### config.mk
export PLATFORM = asap7
export DESIGN_NAME = dti_fifo_rd_ctrl
export DESIGN_NICKNAME = d
export VERILOG_FILES = /design/src/rtl/dti_fifo_rd_ctrl_pkg.sv /design/src/rtl/dti_fifo_rd_ctrl_gray_to_bin.sv /design/src/rtl/dti_fifo_rd_ctrl.sv
export SDC_FILE = /design/constraint.sdc
export NUM_CORES = 1
export LEC_CHECK = 0
export ABC_AREA = 1
export ABC_CLOCK_PERIOD_IN_PS = 790
export BUFFER_PORTS_ARGS = -buffer_cell BUFx4_ASAP7_75t_R
export CORE_MARGIN = 2
export CORE_UTILIZATION = 35
export CORNER = TC
export CTS_CLUSTER_SIZE = 10
export DETAILED_ROUTE_END_ITERATION = 12
export SETUP_SLACK_MARGIN = 2.0
export SLEW_MARGIN = 20
export SYNTH_ARGS = -nofsm -noshare
export SYNTH_HDL_FRONTEND = slang
export SYNTH_SLANG_ARGS = --single-unit
### constraint.sdc
# times in ps, capacitances in fF
create_clock -name clk -period 790 [get_ports clk]
set_clock_uncertainty 20 [all_clocks]
set_input_delay 39.5 -clock clk [delete_from_list [all_inputs] [get_ports clk]]
set_output_delay 39.5 -clock clk [all_outputs]
set_load 1 [all_outputs]
### src/rtl/dti_fifo_rd_ctrl_pkg.sv
// Shared definitions for the dti_fifo read/write pointer controllers.
package dti_fifo_rd_ctrl_pkg;

  // Default depth of the pointer-crossing synchroniser.
  localparam int unsigned DTI_DEF_SYNC_STAGES = 2;

  // Pointer width: one extra MSB over the RAM address separates full from empty.
  function automatic int unsigned dti_ptr_width(input int unsigned addr_width);
    return addr_width + 1;
  endfunction

  // Binary to Gray conversion, shared with the write-side controller.
  function automatic logic [31:0] dti_bin2gray(input logic [31:0] bin);
    return bin ^ (bin >> 1);
  endfunction

endpackage

### src/rtl/dti_fifo_rd_ctrl_gray_to_bin.sv
// Combinational Gray to binary converter used on the synchronised write pointer.
module dti_gray_to_bin
  import dti_fifo_rd_ctrl_pkg::*;
#(
  parameter int unsigned WIDTH = dti_ptr_width(4)
) (
  input  logic [WIDTH-1:0] i_gray,
  output logic [WIDTH-1:0] o_bin
);

  // Each binary bit is the XOR of all Gray bits at and above its position.
  always_comb begin
    o_bin = '0;
    for (int unsigned i = 0; i < WIDTH; i++) begin
      o_bin[i] = ^(i_gray >> i);
    end
  end

endmodule

### src/rtl/dti_fifo_rd_ctrl.sv
// Read-domain pointer and flag controller of the dti_fifo asynchronous FIFO.
module dti_fifo_rd_ctrl
  import dti_fifo_rd_ctrl_pkg::*;
#(
  parameter int unsigned ADDR_WIDTH  = 4,
  parameter int unsigned SYNC_STAGES = DTI_DEF_SYNC_STAGES,
  parameter int unsigned AE_THRESH   = 1
) (
  input  logic                  clk,
  input  logic                  rst_n,
  input  logic                  rd_en,
  input  logic [ADDR_WIDTH:0]   wptr_gray,
  output logic [ADDR_WIDTH-1:0] raddr,
  output logic [ADDR_WIDTH:0]   rptr_gray,
  output logic                  empty,
  output logic                  almost_empty,
  output logic [ADDR_WIDTH:0]   rd_level,
  output logic                  underflow
);

  localparam int unsigned PW = dti_ptr_width(ADDR_WIDTH);
  localparam logic [PW-1:0] AE_T = PW'(AE_THRESH);

  logic [PW-1:0] r_sync [SYNC_STAGES];
  logic [PW-1:0] w_wgray_s;
  logic [PW-1:0] w_wbin_s;

  logic [PW-1:0] r_rbin;
  logic [PW-1:0] r_rgray;
  logic          r_empty;
  logic          r_almost_empty;
  logic [PW-1:0] r_rd_level;
  logic          r_underflow;

  logic          w_rd_fire;
  logic [PW-1:0] w_rbin_nxt;
  logic [PW-1:0] w_rgray_nxt;
  logic [PW-1:0] w_level_nxt;

  // Write-pointer synchroniser: one flop per stage, first stage samples the async input.
  for (genvar g = 0; g < SYNC_STAGES; g++) begin : g_sync
    if (g == 0) begin : g_first
      // Capture the asynchronous Gray write pointer.
      always_ff @(posedge clk or negedge rst_n) begin
        if (!rst_n) r_sync[0] <= '0;
        else        r_sync[0] <= wptr_gray;
      end
    end else begin : g_rest
      // Shift the pointer one stage further into the read domain.
      always_ff @(posedge clk or negedge rst_n) begin
        if (!rst_n) r_sync[g] <= '0;
        else        r_sync[g] <= r_sync[g-1];
      end
    end
  end

  assign w_wgray_s = r_sync[SYNC_STAGES-1];

  dti_gray_to_bin #(
    .WIDTH (PW)
  ) u_gray_to_bin (
    .i_gray (w_wgray_s),
    .o_bin  (w_wbin_s)
  );

  // Next read pointer and the level it leaves against the synchronised write pointer.
  always_comb begin
    w_rd_fire   = rd_en & ~r_empty;
    w_rbin_nxt  = r_rbin + {{(PW-1){1'b0}}, w_rd_fire};
    w_rgray_nxt = PW'(dti_bin2gray(32'(w_rbin_nxt)));
    w_level_nxt = w_wbin_s - w_rbin_nxt;
  end

  // Read pointers and registered flags; flags are computed from the post-read pointer.
  always_ff @(posedge clk or negedge rst_n) begin
    if (!rst_n) begin
      r_rbin         <= '0;
      r_rgray        <= '0;
      r_empty        <= 1'b1;
      r_almost_empty <= 1'b1;
      r_rd_level     <= '0;
      r_underflow    <= 1'b0;
    end else begin
      r_rbin         <= w_rbin_nxt;
      r_rgray        <= w_rgray_nxt;
      r_empty        <= (w_rgray_nxt == w_wgray_s);
      r_almost_empty <= (w_level_nxt <= AE_T);
      r_rd_level     <= w_level_nxt;
      r_underflow    <= rd_en & r_empty;
    end
  end

  assign raddr        = r_rbin[ADDR_WIDTH-1:0];
  assign rptr_gray    = r_rgray;
  assign empty        = r_empty;
  assign almost_empty = r_almost_empty;
  assign rd_level     = r_rd_level;
  assign underflow    = r_underflow;

endmodule

==> results of run 1 <==
==> how the worst max path moves through the flow <==
stage / startpoint / endpoint / cells after the start
4_1_cts: w_wgray_s[4]$_DFF_PN0_ / almost_empty$_DFF_PN1_ / 11
2_1_floorplan: w_wgray_s[4]$_DFF_PN0_ / almost_empty$_DFF_PN1_ / 11
3_3_place_gp: w_wgray_s[4]$_DFF_PN0_ / almost_empty$_DFF_PN1_ / 11
6_report: w_wgray_s[4]$_DFF_PN0_ / almost_empty$_DFF_PN1_ / 11
3_5_place_dp: w_wgray_s[4]$_DFF_PN0_ / almost_empty$_DFF_PN1_ / 11
5_1_grt: w_wgray_s[4]$_DFF_PN0_ / almost_empty$_DFF_PN1_ / 11
==> sequential cells by signal, indices dropped and copies added, names as in the netlist <==
name,flops
r_rbin,5
w_wgray_s,5
almost_empty,1
r_sync,5
empty,1
underflow,1
rd_level,5
rptr_gray,4
==> logic make-up (layout without fill, tap and decap cells) <==
logic type | Yosys count | after routing | synth area share, %
AO/OA/AOI/OAI | 17 | 17 | 9.79
XOR/XNOR | 13 | 13 | 10.5
adder cells (fa/ha/maj) | 2 | 2 | 2.02
buffers and inverters | 36 | 82 | 7.85
flip-flops | 27 | 27 | 50.5
other | 1 | 27 | 0.216
AND/OR/NAND/NOR | 34 | 34 | 19.1
==> placed cells by master, fill, tap and decap left out, types with 2 or more instances in the layout <==
cell type | Yosys | routed
BUFx2 | 0 | 22
TIEHIx1 | 1 | 27
INVx1 | 35 | 35
NAND3x1 | 3 | 3
FAx1 | 2 | 2
AND2x2 | 6 | 6
DFFASRHQNx1 | 27 | 27
OAI21x1 | 9 | 9
AOI21x1 | 8 | 8
XOR2x2 | 9 | 9
NOR2x2 | 2 | 2
NAND2x1 | 7 | 7
NOR2x1 | 10 | 10
BUFx4 | 0 | 24
XOR2x1 | 3 | 3
==> per-layer routing <==
metal	routed length (um)	up-vias	global-route usage, %
M1	-	482	-
M2	118	652	6.13
M3	156	41	6.47
M4	21	17	1.20
M5	11	0	1.12
M6	0	0	0
M7	0	-	0
==> critical path, cell delays in order (launching register included) <==
cell and delay (ps):
DFFASRHQNx1 88, XOR2x1 44, XNOR2x2 52, XOR2x2 38
XOR2x1 31, OR3x2 38, FAx1 21, INVx1 25
FAx1 53, AND2x2 31, OAI21x1 12, AOI21x1 13
==> what timing repair did <==
action	4_1_cts	5_1_grt
endpoints found under the setup margin	0	0
hold endpoints to repair	33	3
gates resized for setup	0	0
hold buffers	15	3
==> through the flow <==
step	instances	util (%)	hold slack [ps]	setup WS [ps]	instance area (um2)
2_1_floorplan	156	-	-7.17	329	21.4
3_5_place_dp	234	46.4	27.2	312	25.4
4_1_cts	253	49.0	0.261	310	26.8
6_report	256	49.4	7.06	311	27.0
3_3_place_gp	234	46.4	26.6	317	25.4
5_1_grt	256	49.4	3.30	289	27.0
==> cell type report <==
class                   count  area, um2  share of cell area (%)
multi-input cells          66       8.38                    31.0
well taps                  54       1.57                    5.83
tie cells                  27       1.18                    4.37
clock buffers               4      0.292                    1.08
repair buffers             42       3.76                    13.9
flip-flops and latches     27       10.2                    37.9
inverters                  36       1.59                    5.88
==> power groups by stage <==
stage	clock [mW]	sequential, mW	combinational (mW)
2_1_floorplan	0	0.0660	0.0922
3_3_place_gp	0	0.0665	0.122
3_5_place_dp	0	0.0668	0.122
4_1_cts	0.0174	0.0654	0.124
5_1_grt	0.0189	0.0661	0.130
6_report	0.0168	0.0652	0.122
==> qor.txt, run 1 <==
Initial core utilization -> 37.0%
CTS tree -> built
Sequential Power Share -> 32.0%
Final Max Slew Viols -> 0
#FFs+latches synth -> 27
Die Y -> 11.6 um
Die Wd -> 11.6 um
Fillers -> 285
Final Net Count -> 213
Gate count of the mapped netlist -> 130
Synth Cell Area -> 20.3 um2
Peak supply drop -> 1.22 mV
First-pass iteration count of the detailed router -> 2
Most numerous cell in the Yosys netlist -> INVx1
First-pass GRT wire length -> 546 um
Drt initial violations -> 32
Sink Count -> 27
DR WL/cell -> 1.20 um
Vias in the first global route -> 1215
Sw Share -> 41.1%
Largest net degree at the start of global routing -> 28
Distinct cells, synth -> 21
Root Driver -> BUFx2
Pleak -> 16.2 nW
Ant diodes -> 0
P&R area growth vs syn -> 33.4%
Post-synth top area cell -> DFFASRHQNx1
Warnings from Yosys -> 1
Worst-case reg-to-reg path depth -> 11
Startpoint Class -> flip-flop
Syn avg cell area -> 0.156 um2
Routed Antenna Nets -> 0
Clk buf depth -> 2
TNS Setup -> 0 ps
HPWL after DPL -> 256 um
Routed WL -> 307 um
Cell internal pwr -> 0.120 mW
Clock latency on the worst-skew pair -> 52 ps
CTS H-tree depth -> 1
Number of remaining DRC errors -> 0
Die ar. -> 135 um2
Share of synthesized registers carrying an async set or reset -> 100%
Post-synth top area share -> 50.5%
Worst EP required -> 809 ps
Power Total -> 0.204 mW
Worst Setup End Kind -> flip-flop
List of most frequent post-synthesis cells -> INVx1, DFFASRHQNx1, NOR2x1
Setup Viol. Count Final -> 0
Peak fanout along the critical path -> 5
Critical path class -> reg2reg
Final Wtd Congestion -> 0.496
Final hold violations -> 0
Post-CTS setup buffers -> 0
Fmax -> 2090 MHz
Total grt overflow -> 0
Max-cap viol count -> 0
Worst-path clk slew -> 45 ps
Post-synthesis sequential area ratio -> 50.5%
Post-layout min period -> 479 ps
Hold Startpoint -> rd_en
GRT Total Usage -> 3.07%
Ports -> 25
Status -> complete, no violations
Worst Hold Endpoint -> underflow$_DFF_PN0_
Pwr dens -> 7540 nW/um2
Port buffer count -> 24
FP Rows -> 27
Part of the cycle the worst path needs -> 60.6%
Via count -> 1192
Clk pwr share -> 8.2%
Critical path arrival -> 498 ps
Rel. slew slack -> 62.2%
Comb power frac -> 59.7%
Via density per instance -> 4.66
Layout cell share with drive strength beyond 1 -> 34.7%
Dominant cells by area after synthesis -> DFFASRHQNx1, INVx1, XOR2x2
Type of the tightest min-delay check -> in2reg
CTS buffer count -> 3
Net Sw Power -> 0.0838 mW
R2R setup slack -> 311 ps
Slew of the pin with the lowest slew margin -> 121 ps
Hold Path Depth -> 3
Placeable Area -> 54.7 um2
FF-to-FF Start -> w_wgray_s[4]$_DFF_PN0_
R2r endpoint -> almost_empty$_DFF_PN1_
Synth Flop Type -> DFFASRHQNx1
Unrepaired setup endpoints after global routing -> false
(Power assumes the default switching activity.)
==> run 2: changes to the inputs <==
--- a/config.mk
+++ b/config.mk
@@ -5,8 +5,8 @@
 export SDC_FILE = /design/constraint.sdc
 export NUM_CORES = 1
 export LEC_CHECK = 0
-export ABC_AREA = 1
-export ABC_CLOCK_PERIOD_IN_PS = 790
+export ABC_AREA = 0
+export ABC_CLOCK_PERIOD_IN_PS = 440
 export BUFFER_PORTS_ARGS = -buffer_cell BUFx4_ASAP7_75t_R
 export CORE_MARGIN = 2
 export CORE_UTILIZATION = 35
==> constraint.sdc (replaced) <==
# times in ps, capacitances in fF
create_clock -name clk -period 440 [get_ports clk]
set_clock_uncertainty 20 [all_clocks]
set_input_delay 22 -clock clk [delete_from_list [all_inputs] [get_ports clk]]
set_output_delay 22 -clock clk [all_outputs]
set_load 1 [all_outputs]
==> run 2 against run 1 <==
Net effect:
- utilization is 2.8 points higher
- die area is 5.8% lower
- clock power is 79% higher
- power is 80% higher
- final area is 2.6% lower
- critical path type unchanged
- critical endpoint unchanged
==> qor.txt, run 2 <==
Status -> complete, no violations
Sink Count -> 27 (unchanged)
Synth Cell Area -> 18.5 um2 (-8.8%)
CTS H-tree depth -> 1 (unchanged)
First-pass iteration count of the detailed router -> 4 (+2)
Net Sw Power -> 0.131 mW (+57%)
Most numerous cell in the Yosys netlist -> DFFASRHQNx1
P&R area growth vs syn -> 42.4%
Worst EP required -> 459 ps (-351 ps)
M4 usage -> 1.48% (+0.27 points)
Largest net degree at the start of global routing -> 28 (unchanged)
Ant diodes -> 0 (unchanged)
Final Net Count -> 204 (-4.2%)
#FFs+latches synth -> 27 (unchanged)
Comb power frac -> 60.4% (+0.7 points)
Critical path arrival -> 459 ps (-39 ps)
GRT Total Usage -> 3.20% (+0.13 points)
FP Rows -> 26 (-3.7%)
M3 usage -> 6.84% (+0.37 points)
Worst-path clk slew -> 44 ps (about the same)
Slew of the pin with the lowest slew margin -> 124 ps (+2.78 ps)
DR WL/cell -> 1.26 um (+4.8%)
Clock latency on the worst-skew pair -> 51 ps (about the same)
Ports -> 25 (unchanged)
Post-layout min period -> 440 ps (-38.8 ps)
Worst Setup End Kind -> flip-flop
Clk pwr share -> 8.2% (about the same)
Final Max Slew Viols -> 0 (unchanged)
Most common cell after layout, fill and taps aside -> BUFx2
Rel. slew slack -> 61.3% (-0.87 points)
Initial core utilization -> 36.6% (-0.37 points)
GRT M2 Usage -> 6.11% (-0.015 points)
Final Wtd Congestion -> 0.489 (-1.4%)
Total grt overflow -> 0 (unchanged)
Drt initial violations -> 4 (-88%)
Die Y -> 11.3 um (-2.9%)
Busiest layer in global routing -> M3
TNS Setup -> 0 ps (unchanged)
Clk buf depth -> 2 (unchanged)
Post-place setup slack -> -3.84 ps (-316 ps)
Unrepaired setup endpoints after global routing -> true
M2 WL -> 108 um (-8.5%)
Post-CTS setup buffers -> 0 (unchanged)
M3 wire len -> 163 um (+4.5%)
Hold WS -> 7.10 ps (+0.0375 ps)
Routed Antenna Nets -> 0 (unchanged)
Number of remaining DRC errors -> 0 (unchanged)
Most frequent cells in the layout -> BUFx2, DFFASRHQNx1, TIEHIx1
Pwr dens -> 13900 nW/um2 (+85%)
Vias in the first global route -> 1107 (-8.9%)
Pleak -> 16.6 nW (+2.8%)
Power Total -> 0.366 mW (+80%)
Final Instance Area -> 26.3 um2 (-2.6%)
Die Wd -> 11.3 um (-2.9%)
Via count -> 1149 (-3.6%)
Via density per instance -> 4.69 (+0.72%)
Share of synthesized registers carrying an async set or reset -> 100% (unchanged)
First-pass GRT wire length -> 523 um (-4.2%)
Part of the cycle the worst path needs -> 100% (+39 points)
Routed WL -> 308 um (+0.33%)
Post-synthesis sequential area ratio -> 55.4% (+4.9 points)
Synth Flop Type -> DFFASRHQNx1
Sw Share -> 35.8% (-5.3 points)
Gate count of the mapped netlist -> 107 (-18%)
Type of the tightest min-delay check -> in2reg
Dominant cells by area after synthesis -> DFFASRHQNx1, XNOR2x2, INVx1
Peak supply drop -> 2.17 mV (+78%)
Final hold violations -> 0 (unchanged)
Placeable Area -> 50.4 um2 (-7.9%)
CTS buffer count -> 3 (unchanged)
Setup WS post-layout -> 0.128 ps (-311 ps)
List of most frequent post-synthesis cells -> DFFASRHQNx1, INVx1, XNOR2x2
WL M4 -> 28 um (+33%)
Startpoint Class -> flip-flop
Post-synth top area share -> 55.4% (+4.9 points)
Critical path class -> reg2reg
Sequential Power Share -> 31.4% (-0.6 points)
Cts repair resizes -> 0 (unchanged)
Setup Viol. Count Final -> 0 (unchanged)
Area after DPL -> 24.2 um2 (-4.8%)
Fmax -> 2270 MHz (+8.8%)
Distinct cells, synth -> 27 (+29%)
Peak fanout along the critical path -> 2 (-3)
CTS tree -> built
Warnings from Yosys -> 1 (unchanged)
Syn avg cell area -> 0.173 um2 (+11%)
Cell internal pwr -> 0.235 mW (+96%)
Root Driver -> BUFx2
Max-cap viol count -> 0 (unchanged)
Die ar. -> 127 um2 (-5.8%)
Port buffer count -> 24 (unchanged)
Post-synth top area cell -> DFFASRHQNx1
Fillers -> 249 (-13%)
HPWL after DPL -> 238 um (-7.0%)
Layout cell share with drive strength beyond 1 -> 48.2% (+14 points)
==> run 2: changes by cell type after synthesis, moves of 3 or more <==
cell | previous run | this run
OA21x2 | 0 | 5
AOI21x1 | 8 | 1
NAND2x1 | 7 | 4
XOR2x2 | 9 | 6
NOR2x1 | 10 | 4
INVx1 | 35 | 25
NAND3x1 | 3 | 0
OAI21x1 | 9 | 1
XNOR2x2 | 1 | 13
AND2x2 | 6 | 2
==> run 2: final timing paths <==
kind,cells past startpoint,slack (ps),end,start
worst max-delay path,12,0.1,almost_empty$_DFF_PN1_,w_wgray_s[4]$_DFF_PN0_
worst max register to register,12,0.1,almost_empty$_DFF_PN1_,w_wgray_s[4]$_DFF_PN0_
worst min-delay path,4,7,underflow$_DFF_PN0_,rd_en
worst min register to register,1,19,w_wgray_s[2]$_DFF_PN0_,r_sync[7]$_DFF_PN0_
min in group asynchronous,4,13,r_sync[9]$_DFF_PN0_,rst_n
max in group asynchronous,4,320,almost_empty$_DFF_PN1_,rst_n
==> run 2: layer usage <==
layer  vias up  part of all wire [%]
M5           2                   2.6
M7           -                     0
M3          45                    53
M6           0                     0
M2         637                    35
M1         452                     -
M4          13                   9.1
==> run 2: cell type report <==
| type | instances | area [um2] | share of cell area (%) |
|---|---|---|---|
| clock buffers | 4 | 0.292 | 1.11 |
| repair buffers | 56 | 4.88 | 18.6 |
| flip-flops and latches | 27 | 10.2 | 38.9 |
| tie cells | 27 | 1.18 | 4.49 |
| inverters | 28 | 1.33 | 5.04 |
| multi-input cells | 51 | 6.87 | 26.1 |
| well taps | 52 | 1.52 | 5.76 |
==> run 2: per-stage QoR <==
| step | utilization, % | instances |
|---|---|---|
| CTS | 52.2 | 245 |
| detailed placement | 48.0 | 216 |
| global route | 52.2 | 245 |
| floorplan | - | 133 |
| finish | 52.2 | 245 |
| global placement | 48.0 | 216 |
==> run 2: what timing repair did <==
item / in CTS / in global routing
endpoints found under the setup margin: 1 / 1
endpoints found under the hold margin: 34 / 0
hold buffers: 25 / 0
pin swaps: 1 / 0
cloned: 0 / 0
==> run 2: critical path, cell delays in order, from the launching register on <==
cell,delay (ps)
DFFASRHQNx1,71
XNOR2x2,35
XNOR2x2,37
XOR2x2,29
XOR2x2,35
NAND2x1,13
FAx1,28
INVx1,22
FAx1,27
XNOR2x2,42
XNOR2x1,22
OR3x1,31
NOR3x1,12
==> run 2: cell families (layout without fill, tap and decap cells) <==
family | count (synthesis) | in the layout | synth area share (%)
buf+inv | 28 | 88 | 7.18
flops | 27 | 27 | 55.4
xor+xnor | 21 | 21 | 18.4
simple gates | 17 | 17 | 9.87
compound gates | 11 | 11 | 6.71
fa+ha+maj | 2 | 2 | 2.21
other cells | 1 | 27 | 0.237
==> run 2: power groups by stage <==
stage	logic (mW)	clock network (mW)	registers, mW
2_1_floorplan	0.160	0	0.116
3_3_place_gp	0.219	0	0.117
3_5_place_dp	0.220	0	0.118
4_1_cts	0.224	0.0308	0.115
5_1_grt	0.233	0.0329	0.116
6_report	0.221	0.0300	0.115
==> run 3: changes to the inputs <==
--- a/config.mk
+++ b/config.mk
@@ -13,6 +13,7 @@
 export CORNER = TC
 export CTS_CLUSTER_SIZE = 10
 export DETAILED_ROUTE_END_ITERATION = 12
+export GPL_TIMING_DRIVEN = 0
 export SETUP_SLACK_MARGIN = 2.0
 export SLEW_MARGIN = 20
 export SYNTH_ARGS = -nofsm -noshare
==> run 3 against run 2 <==
Net effect:
- the flow now finishes with violations (setup timing)
- maximum frequency is 2.5% lower
- flip-flop and latch count unchanged
- sequential share of layout area shrank 0.21 points
- critical path type unchanged
- largest power group unchanged
==> qor.txt, run 3 (synthesis results as in run 2) <==
Die ar. -> 127 um2 (unchanged)
First-pass GRT wire length -> 509 um (-2.7%)
Post-layout min period -> 451 ps (+11.3 ps)
Final Wtd Congestion -> 0.489 (about the same)
Critical path origin -> w_wgray_s[4]$_DFF_PN0_
Max-cap viol count -> 0 (unchanged)
Top cell family by delay on the critical path -> XOR/XNOR gates
CTS tree -> built
Fmax -> 2220 MHz (-2.5%)
Fillers -> 252 (+1.2%)
Pleak -> 16.9 nW (+1.7%)
HPWL after DPL -> 231 um (-3.1%)
End of the critical path -> almost_empty$_DFF_PN1_
Final Max Slew Viols -> 0 (unchanged)
P&R area growth vs syn -> 43.2%
CP Buf/Inv Count -> 1 (unchanged)
Peak supply drop -> 2.47 mV (+14%)
Startpoint Class -> flip-flop
Cell Count Post-Placement -> 209 (-3.2%)
Rel. slew slack -> 63.4% (+2.1 points)
DR WL/cell -> 1.25 um (-0.65%)
Unrepaired setup endpoints after global routing -> true
R2R setup slack -> -11 ps (-11 ps)
Final Instance Count excl. Fillers -> 245 (unchanged)
Worst EP required -> 460 ps (about the same)
Total grt overflow -> 0 (unchanged)
Type of the tightest min-delay check -> in2reg
CTS H-tree depth -> 1 (unchanged)
Layout cell share with drive strength beyond 1 -> 48.2% (unchanged)
CTS buffer count -> 3 (unchanged)
Most frequent CP cell -> XNOR2x2
Largest net degree at the start of global routing -> 28 (unchanged)
Critical path arrival -> 471 ps (+12 ps)
Most frequent cells in the layout -> DFFASRHQNx1, TIEHIx1, BUFx2
Port buffer count -> 24 (unchanged)
Worst-path clk slew -> 48 ps (+4 ps)
Storage cell area -> 10.2 um2 (unchanged)
Placeable Area -> 50.4 um2 (unchanged)
Crit path depth -> 12 (unchanged)
Routed Antenna Nets -> 0 (unchanged)
Final hold violations -> 0 (unchanged)
Setup WS post-layout -> -11.2 ps (-11.3 ps)
Part of the cycle the worst path needs -> 103% (+2.6 points)
Via density per instance -> 4.71 (+0.52%)
Setup Viol. Count Final -> 1 (+1)
FF-to-FF Start -> w_wgray_s[4]$_DFF_PN0_
Worst Setup End Kind -> flip-flop
Max stage delay on crit path -> 72 ps (about the same)
Status -> finished with violations
Number of remaining DRC errors -> 0 (unchanged)
Worst-case reg-to-reg path depth -> 12 (unchanged)
Sink Count -> 27 (unchanged)
CP Cell Sequence -> XNOR2x2 -> XNOR2x2 -> XOR2x2 -> XOR2x2 -> NAND2x1 -> FAx1 -> INVx1 -> FAx1 -> XNOR2x2 -> XNOR2x1 -> OR3x1 -> NOR3x1
Clk buf depth -> 2 (unchanged)
Failing checks -> setup timing
Multi-input logic area -> 6.87 um2 (unchanged)
Ports -> 25 (unchanged)
R2r endpoint -> almost_empty$_DFF_PN1_
Slowest cell on crit path -> DFFASRHQNx1
Initial core utilization -> 36.6% (unchanged)
GRT Total Usage -> 3.08% (-0.12 points)
Routed WL -> 306 um (-0.65%)
Final Net Count -> 204 (unchanged)
Root Driver -> BUFx2
Critical path class -> reg2reg
First-pass iteration count of the detailed router -> 2 (-2)
Clock latency on the worst-skew pair -> 52 ps (about the same)
Slew of the pin with the lowest slew margin -> 117 ps (-6.74 ps)
Pwr dens -> 14400 nW/um2 (+3.3%)
Cts repair resizes -> 0 (unchanged)
Die Wd -> 11.3 um (unchanged)
Ant diodes -> 0 (unchanged)
FP Rows -> 26 (unchanged)
Drt initial violations -> 13 (+9)
Via count -> 1155 (+0.52%)
Vias in the first global route -> 1122 (+1.4%)
Die Y -> 11.3 um (unchanged)
Finished Core Util -> 52.5% (+0.29 points)
Peak fanout along the critical path -> 2 (unchanged)
-- run 3: changes by cell type in the layout (fill, tap and decap cells not counted) --
cell | before | now
BUFx3 | 7 | 8
BUFx10 | 0 | 1
BUFx2 | 29 | 27
-- run 3: layer usage --
layer  track usage (%)  vias to the layer above  routed length, um
M7                   0                        -                  0
M6                   0                        0                  0
M5               0.726                        0                  4
M4                1.38                       11                 32
M3                6.64                       64                164
M2                6.11                      627                104
M1                   -                      453                  -
-- run 3: worst min-delay path by stage --
stage | startpoint | endpoint | slack, ps | cells past startpoint
after floorplan | rst_n | almost_empty$_DFF_PN1_ | -25 | 0
after global placement | wptr_gray[1] | r_sync[6]$_DFF_PN0_ | 15 | 1
after detailed placement | wptr_gray[1] | r_sync[6]$_DFF_PN0_ | 15 | 1
after CTS | wptr_gray[1] | r_sync[6]$_DFF_PN0_ | 0.06 | 4
after global routing | wptr_gray[0] | r_sync[5]$_DFF_PN0_ | 0.1 | 4
final | wptr_gray[0] | r_sync[5]$_DFF_PN0_ | 0.7 | 4
-- run 3: power by group --
| group | leakage [nW] | internal (mW) | total (mW) | switching (mW) |
|---|---|---|---|---|
| registers | 4.76 | 0.101 | 0.115 | 0.0141 |
| clock network | 0.512 | 0.0166 | 0.0385 | 0.0219 |
| logic | 11.6 | 0.129 | 0.227 | 0.0980 |
-- run 3: repair_timing --
item	CTS	global route
endpoints found under the setup margin	3	2
setup buffers	6	3
hold endpoints to repair	34	1
pin swaps	5	3
cloned	0	0
hold buffers	23	1
-- run 3: per-stage QoR --
stage          power (mW)  setup WS [ps]  hold WS (ps)  area, um2  TNS, ps
2_1_floorplan       0.277          -39.4         -24.7       19.6    -39.4
3_3_place_gp        0.330          -54.7          14.5       23.6    -70.6
3_5_place_dp        0.332          -60.2          14.6       23.6    -85.2
4_1_cts             0.380          -13.3        0.0603       26.2    -13.3
5_1_grt             0.396          -22.6         0.123       26.4    -22.8
6_report            0.380          -11.2         0.705       26.4    -11.2
-- run 3: final cells by class --
| type | count | area share [%] |
|---|---|---|
| clock buffers | 4 | 1.60 |
| inverters | 28 | 5.02 |
| multi-input cells | 51 | 26.0 |
| flip-flops and latches | 27 | 38.7 |
| well taps | 52 | 5.73 |
| tie cells | 27 | 4.47 |
| repair buffers | 56 | 18.5 |
-- run 3: worst reg2reg max path: stages, from the launching register on --
cell         delay [ps]
DFFASRHQNx1          72
XNOR2x2              36
XNOR2x2              38
XOR2x2               30
XOR2x2               36
NAND2x1              13
FAx1                 31
INVx1                24
FAx1                 29
XNOR2x2              44
XNOR2x1              22
OR3x1                32
NOR3x1               12
